==> src/rtl/fetch_pkg.sv <==
// Shared encodings for the MUSA fetch stage: next-PC selects, FSM states, PC step.
package fetch_pkg;
  localparam logic [2:0] PC_SEQ  = 3'd0;
  localparam logic [2:0] PC_BR   = 3'd1;
  localparam logic [2:0] PC_JMP  = 3'd2;
  localparam logic [2:0] PC_CALL = 3'd3;
  localparam logic [2:0] PC_RET  = 3'd4;

  typedef enum logic {FETCH, HOLD} fetch_state_e;

  localparam logic [31:0] PC_INC = 32'd4;
endpackage

==> src/rtl/fetch_stage_return_stack.sv <==
// Hardware return-address stack with sticky overflow/underflow flags.
module return_stack #(
  parameter int STACK_DEPTH = 8
) (
  input  logic        clk,
  input  logic        rst,
  input  logic        en,
  input  logic        push,
  input  logic        pop,
  input  logic [31:0] wdata,
  output logic [31:0] top,
  output logic        empty,
  output logic        full,
  output logic        overflow,
  output logic        underflow
);
  localparam int AW  = $clog2(STACK_DEPTH);
  localparam int SPW = AW + 1;

  logic [31:0]    mem [STACK_DEPTH];
  logic [SPW-1:0] sp;
  logic [SPW-1:0] sp_m1;
  logic [AW-1:0]  top_idx;
  logic [AW-1:0]  wr_idx;

  assign sp_m1   = sp - SPW'(1);
  assign top_idx = sp_m1[AW-1:0];
  assign wr_idx  = sp[AW-1:0];
  assign empty   = (sp == '0);
  assign full    = (sp == SPW'(STACK_DEPTH));
  assign top     = mem[top_idx];

  // Push+pop replaces the top entry; on an empty stack it lands in slot 0.
  always_ff @(posedge clk) begin
    if (en && push) begin
      if (pop)        mem[empty ? '0 : top_idx] <= wdata;
      else if (!full) mem[wr_idx] <= wdata;
    end
  end

  always_ff @(posedge clk) begin
    if (rst) begin
      sp        <= '0;
      overflow  <= 1'b0;
      underflow <= 1'b0;
    end else if (en) begin
      if (push && pop) begin
        if (empty) begin
          underflow <= 1'b1;
          sp        <= SPW'(1);
        end
      end else if (push) begin
        if (full) overflow <= 1'b1;
        else      sp <= sp + SPW'(1);
      end else if (pop) begin
        if (empty) underflow <= 1'b1;
        else       sp <= sp_m1;
      end
    end
  end
endmodule

==> src/rtl/fetch_stage.sv <==
// MUSA instruction fetch: PC, instruction register, imem handshake and next-PC select.
module fetch_stage
  import fetch_pkg::*;
#(
  parameter logic [31:0] RESET_PC    = 32'h0000_0000,
  parameter int          STACK_DEPTH = 8
) (
  input  logic        clk,
  input  logic        rst,
  input  logic        pc_write,
  input  logic [2:0]  pc_src,
  input  logic [31:0] jump_target,
  input  logic [31:0] branch_target,
  input  logic        push,
  input  logic        pop,
  output logic        imem_req,
  output logic [31:0] imem_addr,
  input  logic        imem_ready,
  input  logic [31:0] imem_rdata,
  output logic [31:0] instruction,
  output logic        instr_valid,
  output logic [31:0] pc,
  output logic [31:0] pc_plus4,
  output logic        stack_overflow,
  output logic        stack_underflow
);
  fetch_state_e state, state_nxt;
  logic         commit;
  logic [31:0]  next_pc;
  logic [31:0]  stk_top;
  logic         stk_empty;
  logic         stk_full;

  assign pc_plus4  = pc + PC_INC;
  assign imem_addr = pc;

  always_ff @(posedge clk) begin
    if (rst) state <= FETCH;
    else     state <= state_nxt;
  end

  always_comb begin
    state_nxt = state;
    imem_req  = 1'b0;
    commit    = 1'b0;
    case (state)
      FETCH: begin
        imem_req = !rst;
        if (imem_ready) state_nxt = HOLD;
      end
      HOLD: begin
        if (pc_write) begin
          commit    = 1'b1;
          state_nxt = FETCH;
        end
      end
      default: state_nxt = FETCH;
    endcase
  end

  // Return target is the pre-pop top; an empty stack falls back to RESET_PC.
  always_comb begin
    case (pc_src)
      PC_SEQ:          next_pc = pc_plus4;
      PC_BR:           next_pc = branch_target;
      PC_JMP, PC_CALL: next_pc = {pc_plus4[31:28], jump_target[27:0]};
      PC_RET:          next_pc = stk_empty ? RESET_PC : stk_top;
      default:         next_pc = pc;
    endcase
  end

  always_ff @(posedge clk) begin
    if (rst) begin
      pc          <= RESET_PC;
      instruction <= '0;
      instr_valid <= 1'b0;
    end else begin
      if (state == FETCH && imem_ready) begin
        instruction <= imem_rdata;
        instr_valid <= 1'b1;
      end
      if (commit) begin
        pc          <= next_pc;
        instr_valid <= 1'b0;
      end
    end
  end

  return_stack #(.STACK_DEPTH(STACK_DEPTH)) u_ras (
    .clk       (clk),
    .rst       (rst),
    .en        (commit),
    .push      (push),
    .pop       (pop),
    .wdata     (pc_plus4),
    .top       (stk_top),
    .empty     (stk_empty),
    .full      (stk_full),
    .overflow  (stack_overflow),
    .underflow (stack_underflow)
  );

  logic unused_full;
  assign unused_full = stk_full;
endmodule

==> config.mk <==
export PLATFORM = asap7
export DESIGN_NAME = fetch_stage
export DESIGN_NICKNAME = d
export VERILOG_FILES = /design/src/rtl/fetch_pkg.sv /design/src/rtl/fetch_stage_return_stack.sv /design/src/rtl/fetch_stage.sv
export SDC_FILE = /design/constraint.sdc
export NUM_CORES = 1
export LEC_CHECK = 0
export ABC_AREA = 1
export BUFFER_PORTS_ARGS = -buffer_cell BUFx2_ASAP7_75t_R
export CORE_UTILIZATION = 35
export CORNER = TC
export DETAILED_ROUTE_END_ITERATION = 7
export PLACE_DENSITY_LB_ADDON = 0.12
export SYNTH_ARGS = -nofsm -noshare
export SYNTH_HDL_FRONTEND = slang
export SYNTH_HIERARCHICAL = 1
export SYNTH_MINIMUM_KEEP_SIZE = 0
export SYNTH_SLANG_ARGS = --single-unit
==> constraint.sdc <==
# times in ps, capacitances in fF
create_clock -name clk -period 320 [get_ports clk]
set_input_delay 64 -clock clk [delete_from_list [all_inputs] [get_ports clk]]
set_output_delay 64 -clock clk [all_outputs]
set_load 1 [all_outputs]
# ---- Word-level counts from Yosys, hierarchy flattened
# Memories as Yosys holds them, arrays and structs flattened.
# Cells that the tools add are included.
dict set report word_totals {
  input_bits 105
  latch_bits 0
  mem_count 1
  romBits 0
  reg_bits 72
  mem_bits_rw 256
  wordCells 67
}
# memory words width rd rd_ports_with_merged_regs wr line
set memory_table {}
lappend memory_table {u_ras.mem 8 32 1 0 1 fetch_stage_return_stack.sv:20} ;# logic [31:0] mem [STACK_DEPTH];
dict set report op_classes {
  muxes 29
  addsub 3
  n_div 0
  shifts 0
  n_reduce_logical 16
  n_eq_ne 9
  magnitude_cmp 0
  bitwise_logic 2
  multipliers 0
}
# operator count
set ops {}
lappend ops {{$pmux 32 s4} 1}
lappend ops {{$mux 32} 2}
lappend ops {{$add 32x3->32 const B} 1}
lappend ops {{$reduce_or 32->1} 1}
lappend ops {{$mux 4} 6}
lappend ops {{$mux 1} 17}
lappend ops {{$eq 3x2->1 const B} 2}
lappend ops {{$mux 3} 2}
lappend ops {{$reduce_and 5->1} 1}
lappend ops {{$add 4x1->4 const B} 1}
lappend ops {{$eq 4x4->1 const B} 1}
lappend ops {{$logic_not 4->1} 1}
lappend ops {{$reduce_and 4->1} 1}
lappend ops {{$reduce_bool 4->1} 1}
lappend ops {{$reduce_or 2->1} 2}
lappend ops {{$sub 4x1->4 const B} 1}
lappend ops {{$eq 3x1->1 const B} 1}
lappend ops {{$eq 3x3->1 const B} 1}
lappend ops {{$logic_and 1x1->1} 3}
lappend ops {{$logic_not 3->1} 1}
lappend ops {{$ne 3x2->1 const B} 1}
lappend ops {{$ne 3x3->1 const B} 1}
lappend ops {{$reduce_and 3->1} 1}
lappend ops {{$reduce_bool 3->1} 1}
lappend ops {{other kinds (7)} 8}

# ---- Longest topological paths before layout
# Gate-level depths: netlist of the first run.
dict set report depth {
  ltp_word 7
  depth_mapped 12
}

# ---- By module
# Netlist of the first run, hierarchy kept.
# mod n_inst cells_per_inst seq_area_each_um2 area_per_inst_um2
set modules_own_cells {}
lappend modules_own_cells {return_stack 1 1778 76.399 227.463}
lappend modules_own_cells {fetch_stage 1 617 19.246 70.961}

# ---- Worst setup path after synthesis of the first run
# No wires, ideal clock.
dict set report synth_path {
  path_kind {register to register}
  from {reg state}
  to {mem u_ras.mem[3][0]}
  arrival_time_ps 336.9
  synth_period_minus_slack_ps 357.5
  setup_slack_ps -37.5
  path_stages_with_launch 12
  path_buffers 1
  required_time_ps 299.4
  setup_ps 20.6
  path_cell_list {DFFHQNx1 -> INVx1 -> NAND2x1 -> INVx1 -> NAND3x2 -> NOR2x1 -> INVx2 -> OAI21x1 -> NAND2x2 -> BUFx3 -> OAI21x1 -> NAND2x1}
}
dict set report synth_via {
  elab_chain_len 6
}
# item line
set synth_lines {}
lappend synth_lines {{start: declaration} fetch_stage.sv:27} ;# fetch_state_e state, state_nxt;
lappend synth_lines {{start signal: assignment} fetch_stage.sv:39} ;# else state <= state_nxt;
lappend synth_lines {{$mux 1 *} fetch_stage.sv:46} ;# case (state)
lappend synth_lines {{net commit} fetch_stage.sv:28} ;# logic commit;
lappend synth_lines {{$logic_and 1x1->1 *} fetch_stage_return_stack.sv:35} ;# if (en && push) begin
lappend synth_lines {{$mux 1} fetch_stage_return_stack.sv:35}
lappend synth_lines {{$mux 1 (not written as such)} fetch_stage_return_stack.sv:37} ;# else if (!full) mem[wr_idx] <= wdata;
lappend synth_lines {{$reduce_or 32->1 (no source line)} n/a}
lappend synth_lines {{$mux 3 (no source line) / $mux 1 (equally long branches)} n/a}
lappend synth_lines {{end: declaration} fetch_stage_return_stack.sv:20}
# The timed path passes the listed nets; every way through them passes the cells marked *.

# ---- Worst setup path after layout of the first run
dict set report layout_path {
  from {reg pc[3], in the netlist imem_addr[3]}
  to {out pc_plus4[19]}
}
dict set report layout_via {
  elab_chain_len 1
}
# item line
set layout_lines {}
lappend layout_lines {{start: declaration} fetch_stage.sv:22} ;# output logic [31:0] pc,
lappend layout_lines {{start signal: assignment} fetch_stage.sv:83} ;# pc <= next_pc;
lappend layout_lines {{$add 32x3->32} fetch_stage.sv:34} ;# assign pc_plus4 = pc + PC_INC;
lappend layout_lines {{end: declaration} fetch_stage.sv:23} ;# output logic [31:0] pc_plus4,
# Every way passes these cells.

==> flow_summary_export.csv, run 1 <==
group,metric,value,unit
yosys,yosysWarningCount,33,
placed_design,place.gp.congestion,0.591,
clock_network,cts_buffers,21,
layout,drive_gt1_share,38.7,%
clock_network,worstSkewPairLatency,94,ps
timing,timing.final.crit_share,130,%
global_routing,grt_pass1_wl,13500,um
timing,slew_headroom,68.9,%
setup_path,cp-start-kind,"flip-flop",
route,dr_total_vias,23458,
yosys,yosys_register_bits,328,
yosys,netlist_top_cells_area,"DFFHQNx1 (32%), OAI21x1 (14%), NAND3x1 (11%)",
setup_path,worst-r2r-cell-count,12,
power,total_power,3.12,mW
die,initial_core_util,35.4,%
placed_design,dpl.hpwl,6700,um
setup_path,crit_fanout,6,
setup_path,cp_data_required_time,256,ps
setup_path,crit_arrival,351,ps
clock_network,clock-sinks,328,
timing,finalWorstSetupSlack,-95.1,ps
layout,n_antenna_cell,0,
timing,finalMaxSlewViolations,0,
timing,fmax,2410,MHz
layout,final_nets,3038,
yosys,synth_nets,2500,
die,row_count,107,
yosys,syn_area_per_cell,0.125,sq um
yosys,synth_cell_types,34,
die,die-area,973,sq um
die,fp.dieH,31.2,um
run,maxCapViolCount,0,
worst_hold_path,hold_class,"input port to flip-flop",
yosys,syn-instance-count,2395,
power,peakVddDrop,0.00436,V
timing,finalHoldViolCount,0,
yosys,synth_top_area_share,32.1,%
power,power.density,7790,nW/um^2
route,wl_per_cell,3.00,um
worst_hold_path,hold-path-cell-count,3,
die,die_w,31.2,um
route,drc,0,
global_routing,grt_max_degree,33,
placed_design,io_buffer_count,232,
setup_path,end_kind,"output port",
clock_network,h-tree-depth,1,
route,drt_first_pass_iters,4,
yosys,async_reset_ff_share,0,%
timing,setup_viol,298,
clock_network,ctsLongestPathBuffers,3,
clock_network,cts_tree,"built",
global_routing,gr-usage-all-layers,11.5,%
timing,worstMarginPinSlew,99.4,ps
route,drtIter0Drc,290,
status,failed_checks,"setup timing",
clock_network,clkTransAtPathRegs,18,ps
timing,period_minus_slack,415,ps
clock_network,clock-root-buffer,"BUFx8",
worst_hold_path,min_from,"branch_target[5]",
timing,fin_tns_setup,-5017,ps
yosys,synth_seq_area_share,32.1,%
yosys,ys.flop_type,"DFFHQNx1",
timing,clock_skew,11.3,ps
yosys,synthMostInstantiatedCell,"INVx1",
timing,rsz0062_at_grt,"yes",
power,p_leak,459,nW
route,drt-total-wl,9640,um
setup_path,startpoint,"imem_addr[3]",
yosys,syn_area,298,sq um
setup_path,critPathKind,"flip-flop to output port",
yosys,synthTopCellsByCount,"INVx1 (380), OAI21x1 (355), DFFHQNx1 (328)",
route,antenna_left,0,
global_routing,grt_pass1_vias,21356,
status,status,"finished, violations left",
yosys,yosysTopAreaCell,"DFFHQNx1",
die,core,842,sq um
route,via_per_inst,7.30,
setup_path,timing.rr.start,"u_ras/sp[1]",
layout,syn_to_final_growth,34.3,%
global_routing,gr-total-overflow,0,
timing,timing.hold.ws,6.15,ps
die,ios,237,
## metrics by stage
stage,setup WS (ps),cell area [sq um],instances,util [%]
3_5_place_dp,-55.6,340,2974,40.4
4_1_cts,-98.4,386,3170,45.8
5_1_grt,-110,401,3215,47.6
6_report,-95.1,401,3215,47.6
2_1_floorplan,-10.3,300,2395,-
3_3_place_gp,-56.3,340,2974,40.4
## worst max-delay path, cell delays in order, from the launching register on
cell	delay, ps
DFFHQNx1	64
NOR2x2	26
NAND2x2	33
NOR2x2	34
AND2x4	36
AOI21x1	16
OR2x2	24
BUFx3	18
## layout make-up
class                      count  area (sq um)
inverter                     391          17.7
sequential                   328          95.7
clock buffer                  33          8.22
multi-input combinational   1440           181
fill                        4236           442
tap                          268          7.81
timing repair buffer         751          89.8
clock inverter                 4         0.642
## power breakdown
group | switching [mW] | internal [mW] | leakage [nW]
clock | 0.471 | 0.541 | 13.2
combinational | 0.432 | 0.353 | 373
sequential | 0.0263 | 1.30 | 72.5
## cell families (layout without fill, tap and decap cells)
| family | Yosys count | after routing | synth area share, % |
|---|---|---|---|
| buf+inv | 628 | 1179 | 12.0 |
| xor+xnor | 17 | 17 | 0.914 |
| compound gates | 770 | 770 | 30.4 |
| flops | 328 | 328 | 32.1 |
| simple gates | 652 | 653 | 24.7 |
## state kept, by name, indices dropped and copies added (netlist names)
register         count
instr_valid          1
u_ras/underflow      1
u_ras/overflow       1
instruction         32
state                1
imem_addr           32
u_ras/mem          256
u_ras/sp             4
## final timing paths
| kind | end | slack (ps) |
|---|---|---|
| setup / recovery | pc_plus4[19] | -95 |
| setup reg to reg | u_ras/mem[7][11] | -21 |
| hold / removal | imem_addr[5] | 6 |
| hold reg to reg | u_ras/mem[5][8] | 60 |
## cell usage in the layout (no fill, tap or decap), drive strengths merged, types with 11 or more instances in the layout
cell | synthesis | final
AND2 | 24 | 24
AND3 | 24 | 24
AO21 | 72 | 72
AO22 | 56 | 56
AOI21 | 69 | 69
AOI22 | 71 | 71
AOI221 | 11 | 11
BUF | 237 | 784
DFFHQN | 328 | 328
INV | 391 | 394
NAND2 | 299 | 299
NAND3 | 204 | 204
NOR2 | 86 | 87
OA21 | 101 | 101
OA211 | 16 | 16
OA22 | 14 | 14
OAI21 | 355 | 355
XOR2 | 17 | 17
## metal layers
layer	share of wire [%]	vias up	track usage (%)	wire [um]
M5	1.8	0	1.36	171
M2	40	13413	27.0	3850
M3	51	1127	24.8	4900
M6	0	0	0	0
M4	7.4	156	2.09	715
M7	0	-	0	0
M1	-	8762	-	-
## repair_timing
| action | 4_1_cts | 5_1_grt |
|---|---|---|
| hold endpoints to repair | 41 | 1 |
| endpoints found under the setup margin | 309 | 316 |
| resized for setup | 336 | 175 |
| pin swaps | 268 | 248 |
| hold buffers | 43 | 1 |
| setup buffers | 85 | 46 |
| cloned | 33 | 9 |
Note: power is estimated with default switching activity, not from simulation.
==> run 2, diff against run 1 <==
- ABC_AREA: 1 -> unset
==> run 2 against run 1 <==
The run still ends with setup timing unresolved. Die area down 21%. Fmax is 6.6% lower. Global-route usage shrank 1.6 points. Utilization decreased by 4.1 points. Critical path depth did not move. Clock skew up 0.76 ps. Non-clock buffer count fell by 231. Worst setup slack lost 29 ps. Total power fell by 4.6%. Hold slack improved by 0.12 ps. Largest power group unchanged. Via count fell by 23%. Sequential share of layout area increased by 9.4 points.
==> flow_summary_export.csv, run 2 <==
group,metric,value,unit
timing,rsz0062_at_grt,"yes",
layout,syn_to_final_growth,23.1,%
layout,final_nets,2217,
global_routing,grt_max_degree,39,
placed_design,dpl.cell_count,2223,
setup_path,path_delay_family,"simple AND/OR/NAND/NOR gates",
status,failed_checks,"setup timing",
die,initial_core_util,35.3,%
timing,slew_headroom,67.1,%
setup_path,slowest_stage,"DFFHQNx2",
setup_path,r2r_slack,-32,ps
yosys,synth_nets,1850,
timing,timing.final.crit_share,139,%
setup_path,path_cells,"OR4x2, BUFx3, BUFx6f, OR3x1, OR3x2, XNOR2x2, BUFx3",
setup_path,timing.rr.start,"imem_addr[2]",
setup_path,crit_fanout,7,
worst_hold_path,min_from,"imem_rdata[18]",
route,drt-total-wl,6750,um
layout,layout_commonest_cell,"DFFHQNx1",
setup_path,cp_slowest_stage_delay,60,ps
route,drtIter0Drc,340,
timing,worstMarginPinSlew,105,ps
yosys,synth_seq_area_share,41.0,%
worst_hold_path,hold_class,"input port to flip-flop",
die,die_w,27.8,um
timing,setup_viol,104,
clock_network,cts_tree,"built",
placed_design,dpl.hpwl,4660,um
yosys,synthTopCellsByCount,"DFFHQNx1 (328), OA21x2 (229), NAND2x1 (207)",
yosys,synth_comb_area_leader,"compound AO/OA/AOI/OAI gates",
setup_path,crit_arrival,380,ps
worst_hold_path,holdPathEnd,"instruction[18]",
global_routing,grt_pass1_vias,15655,
power,power.density,10400,nW/um^2
power,total_power,2.98,mW
setup_path,critical_path.most_common_cell,"BUFx3",
yosys,yosysWarningCount,33,
layout,drive_gt1_share,49.6,%
layout,mostFrequentLayoutCells,"DFFHQNx1 (325), BUFx2 (240), OA21x2 (229), NAND2x1 (197), AO21x1 (181)",
yosys,synth-compound-area-share,29.8,%
route,wl_per_cell,2.86,um
clock_network,clkTransAtPathRegs,16,ps
die,ios,237,
clock_network,ctsLongestPathBuffers,3,
timing,finalHoldViolCount,0,
setup_path,r2r_end,"imem_addr[8]",
layout,n_antenna_cell,0,
route,m3_length,3130,um
timing,finalWorstSetupSlack,-124,ps
yosys,syn_area,233,sq um
yosys,async_reset_ff_share,0,%
status,status,"finished, violations left",
timing,finalMaxSlewViolations,0,
clock_network,worstSkewPairLatency,95,ps
route,wl_m4,565,um
global_routing,gr-usage-all-layers,9.88,%
timing,clock_skew,12.1,ps
route,via_per_inst,7.62,
yosys,synth_simple_gate_area_share,19.4,%
timing,period_minus_slack,444,ps
route,drc,0,
global_routing,grt_pass1_wl,9490,um
yosys,synth_top_area_share,41.0,%
worst_hold_path,hold-path-cell-count,2,
power,p_leak,338,nW
clock_network,cts_buffers,20,
timing,fin_tns_setup,-3525,ps
yosys,yosys.area_share.adder,0,%
yosys,yosys_register_bits,328,
yosys,synth_cell_types,43,
setup_path,path_buf_inv,3,
yosys,syn-instance-count,1745,
yosys,synthMostInstantiatedCell,"DFFHQNx1",
layout,largest-register,"u_ras/mem",
clock_network,clock-sinks,328,
yosys,ys.flop_type,"DFFHQNx1",
setup_path,end_kind,"output port",
route,antenna_left,0,
setup_path,cp-start-kind,"flip-flop",
layout,largest_reg_flops,256,
placed_design,io_buffer_count,232,
route,drt_first_pass_iters,4,
route,wl_m2,2910,um
clock_network,h-tree-depth,1,
yosys,synth_xor_area_share,1.05,%
die,die-area,774,sq um
die,core,661,sq um
layout,fin_cells,2362,
setup_path,critPathKind,"flip-flop to output port",
setup_path,cp_data_required_time,256,ps
run,maxCapViolCount,0,
clock_network,clock-root-buffer,"BUFx8",
die,fp.dieH,27.8,um
global_routing,gr-total-overflow,0,
yosys,netlist_top_cells_area,"DFFHQNx1 (41%), OA21x2 (10%), NAND2x1 (7.8%)",
placed_design,place.gp.congestion,0.563,
route,dr_total_vias,17994,
yosys,syn_area_per_cell,0.134,sq um
yosys,yosysTopAreaCell,"DFFHQNx1",
setup_path,worst-r2r-cell-count,11,
die,row_count,95,
timing,fmax,2250,MHz
power,peakVddDrop,0.00428,V
[run 2: through the flow]
| stage | hold WS (ps) | cell area [sq um] | setup WS, ps | utilization [%] |
|---|---|---|---|---|
| floorplan | 61.2 | 234 | -40.0 | - |
| global placement | 64.1 | 260 | -36.6 | 39.4 |
| detailed placement | 64.0 | 260 | -37.5 | 39.4 |
| CTS | 0.0152 | 277 | -130 | 41.9 |
| global route | 0.0982 | 287 | -137 | 43.5 |
| finish | 6.27 | 287 | -124 | 43.5 |
[run 2: worst max-delay path by stage]
stage / depth (start not counted) / slack (ps) / from / end
6_report: 7 / -124 / imem_addr[2] / pc_plus4[27]
4_1_cts: 5 / -130 / imem_addr[2] / pc_plus4[23]
5_1_grt: 5 / -137 / imem_addr[2] / pc_plus4[23]
3_5_place_dp: 6 / -37 / imem_addr[6] / pc_plus4[22]
2_1_floorplan: 5 / -40 / imem_addr[2] / pc_plus4[22]
3_3_place_gp: 6 / -37 / imem_addr[2] / pc_plus4[22]
[run 2: where the power goes]
group / switching [mW] / internal, mW / total (mW)
combinational: 0.219 / 0.323 / 0.542
clock: 0.446 / 0.567 / 1.01
sequential: 0.0604 / 1.36 / 1.42
total: 0.726 / 2.25 / 2.98
[run 2: cell families after synthesis]
family / after synthesis
compound gates: 636
simple gates: 502
flops: 328
xor+xnor: 15
buf+inv: 264
[run 2: final cells by class]
cell class | count | area, sq um
fillers | 3266 | 374
multi-input cells | 1153 | 119
flip-flops and latches | 328 | 95.7
repair buffers | 520 | 52.2
clock buffers | 31 | 8.56
well taps | 238 | 6.94
inverters | 89 | 4.20
clock inverters | 3 | 0.277
[run 2: what timing repair did]
item                                    in CTS  in global routing
pin swaps                                   25                 70
hold endpoints to repair                    28                  3
endpoints found under the setup margin     200                207
gates resized for setup                     65                150
hold buffers                                28                  3
gates cloned                                 4                 10
setup buffers                               32                 40
[run 2: per-layer routing]
layer	vias to the layer above	global-route usage (%)	share of wire, %
M1	6785	-	-
M2	10113	25.0	43
M3	949	19.2	46
M4	147	2.40	8.4
M5	0	1.51	2.1
M6	0	0	0
M7	-	0	0
==> run 3, diff against run 2 <==
- ABC_AREA: unset -> 1
- HOLD_SLACK_MARGIN: unset -> 12.0
==> run 3 against run 2 <==
The flow still finishes with violations (setup timing). Flip-flop and latch count did not move. Wire length rose by 43%. Total power rose by 5.1%. Via count rose by 31%. Final cell count rose by 38%. Die area rose by 26%. Non-clock buffer count rose by 280. Clock power barely moved. Critical path type unchanged. Largest cell class unchanged.
==> flow_summary_export.csv, run 3 (same netlist as run 1, synthesis figures left out) <==
group,metric,value,unit
layout,fin_cells,3264,
die,fp.dieH,31.2,um
timing,finalHoldViolCount,0,
route,via_per_inst,7.23,
die,initial_core_util,35.4,%
setup_path,cp-start-kind,"flip-flop",
timing,rsz0062_at_grt,"yes",
setup_path,critPathKind,"flip-flop to output port",
clock_network,cts_buffers,21,
route,wl_per_cell,2.97,um
run,maxCapViolCount,0,
setup_path,crit_fanout,6,
power,peakVddDrop,0.00436,V
placed_design,dpl.hpwl,6700,um
route,m3_length,4930,um
route,drt-total-wl,9690,um
route,drc,0,
layout,drive_gt1_share,39.7,%
power,combPwrFrac,25.3,%
power,p_int,2.20,mW
timing,worstMarginPinSlew,99.2,ps
route,wl_m2,3860,um
global_routing,grt_max_degree,33,
clock_network,clock-sinks,328,
placed_design,place.gp.congestion,0.591,
layout,largest-register,"u_ras/mem",
power,p_leak,461,nW
timing,finalMaxSlewViolations,0,
status,failed_checks,"setup timing",
power,p_sw_share,29.7,%
layout,layout_commonest_cell,"INVx1",
setup_path,end_kind,"output port",
layout,n_fill_cell,4243,
die,row_count,107,
power,p_seq_share,42.4,%
global_routing,gr-usage-all-layers,11.5,%
route,antenna_left,0,
route,drtIter0Drc,308,
layout,largest_reg_flops,256,
clock_network,clkTransAtPathRegs,21,ps
layout,n_antenna_cell,0,
layout,mostFrequentLayoutCells,"INVx1 (362), OAI21x1 (355), DFFHQNx1 (324), BUFx2 (304), NAND2x1 (275)",
clock_network,worstSkewPairLatency,95,ps
layout,final_nets,3087,
placed_design,place_ws,-55.6,ps
layout,syn_to_final_growth,35.4,%
timing,setup_viol,297,
placed_design,dpl_cell_area,340,sq um
route,wl_m4,721,um
timing,fmax,2400,MHz
route,drt_first_pass_iters,4,
global_routing,grt_pass1_wl,13600,um
timing,finalWorstSetupSlack,-97.5,ps
setup_path,cp_data_required_time,256,ps
power,power.density,7750,nW/um^2
route,dr_total_vias,23609,
timing,period_minus_slack,417,ps
power,p_sw,0.931,mW
layout,regArea,95.7,sq um
clock_network,clock-root-buffer,"BUFx8",
clock_network,cts_tree,"built",
die,core,842,sq um
placed_design,io_buffer_count,232,
power,clkPwrFrac,32.4,%
die,die-area,973,sq um
layout,multi_input_area,181,sq um
placed_design,dpl.cell_count,2974,
clock_network,ctsLongestPathBuffers,3,
status,status,"finished, violations left",
worst_hold_path,hold_class,"input port to flip-flop",
global_routing,grt_pass1_vias,21625,
die,die_w,31.2,um
die,ios,237,
layout,final_cell_area,404,sq um
timing,slew_headroom,69.0,%
timing,clock_skew,10.9,ps
timing,timing.final.crit_share,130,%
clock_network,h-tree-depth,1,
global_routing,gr-total-overflow,0,
setup_path,crit_arrival,353,ps
==> run 3: cell count changes in the layout (fill, tap and decap cells not counted), sizes merged, moves of 38 or more <==
| cell | delta |
|---|---|
| OAI21 | +345 |
| INV | +302 |
| BUF | +282 |
| NAND3 | +203 |
| OA21 | -128 |
| AO21 | -113 |
| NAND2 | +92 |
| AOI22 | +70 |
| AND2 | -64 |
| OA211 | -63 |
| AO22 | +56 |
| OR3 | -45 |
| OA222 | -38 |
==> run 3: path summary, 6_finish.rpt <==
check / end / slack [ps] / depth (start not counted) / startpoint
max: pc_plus4[20] / -97 / 7 / imem_addr[3]
min: imem_addr[6] / 16 / 4 / jump_target[6]
max reg2reg: u_ras/mem[7][11] / -23 / 12 / u_ras/sp[1]
min reg2reg: u_ras/mem[5][7] / 60 / 3 / u_ras/mem[5][7]
==> run 3: final cells by class <==
class | count | share of cell area, %
clock inverter | 4 | 0.159
sequential | 328 | 23.7
clock buffer | 33 | 2.04
timing repair buffer | 800 | 23.0
inverter | 391 | 4.38
tap | 268 | 1.93
multi-input combinational | 1440 | 44.8
==> run 3: metrics by stage <==
stage / setup TNS [ps] / util, % / hold slack (ps) / total power, mW
global route: -8250 / 48.0 / 13.3 / 3.20
floorplan: -1132 / - / 58.6 / 1.79
finish: -5202 / 48.0 / 16.1 / 3.13
global placement: -7879 / 40.4 / 59.8 / 1.97
detailed placement: -8261 / 40.4 / 60.5 / 1.97
CTS: -4723 / 46.2 / 12.0 / 3.08
==> run 3: what timing repair did <==
item                                    in CTS  in global routing
hold buffers                                92                  1
pin swaps                                  268                238
resized for setup                          336                166
endpoints found under the hold margin       48                  1
cloned                                      33                  9
setup buffers                               85                 46
endpoints found under the setup margin     309                316
==> run 3: metal layers <==
metal / track usage (%) / share of wire [%] / vias up
M2: 27.0 / 40 / 13494
M1: - / - / 8859
M5: 1.41 / 1.8 / 0
M4: 2.10 / 7.4 / 159
M6: 0 / 0 / 0
M7: 0 / 0 / -
M3: 24.9 / 51 / 1097
==> run 3: critical path: stages, from the launching register on <==
cell and delay, ps:
DFFHQNx1 64, NOR2x2 26, NAND2x2 33, NOR2x2 35, NAND2x2 32, OAI21x1 21, AND2x4 25, BUFx6f 16
==> run 3: power by group through the flow <==
| stage | Combinational, mW | Clock [mW] | Sequential [mW] |
|---|---|---|---|
| finish | 0.791 | 1.01 | 1.33 |
| floorplan | 0.425 | 0 | 1.37 |
| global route | 0.820 | 1.06 | 1.33 |
| CTS | 0.726 | 1.02 | 1.33 |
| detailed placement | 0.606 | 0 | 1.37 |
| global placement | 0.604 | 0 | 1.37 |
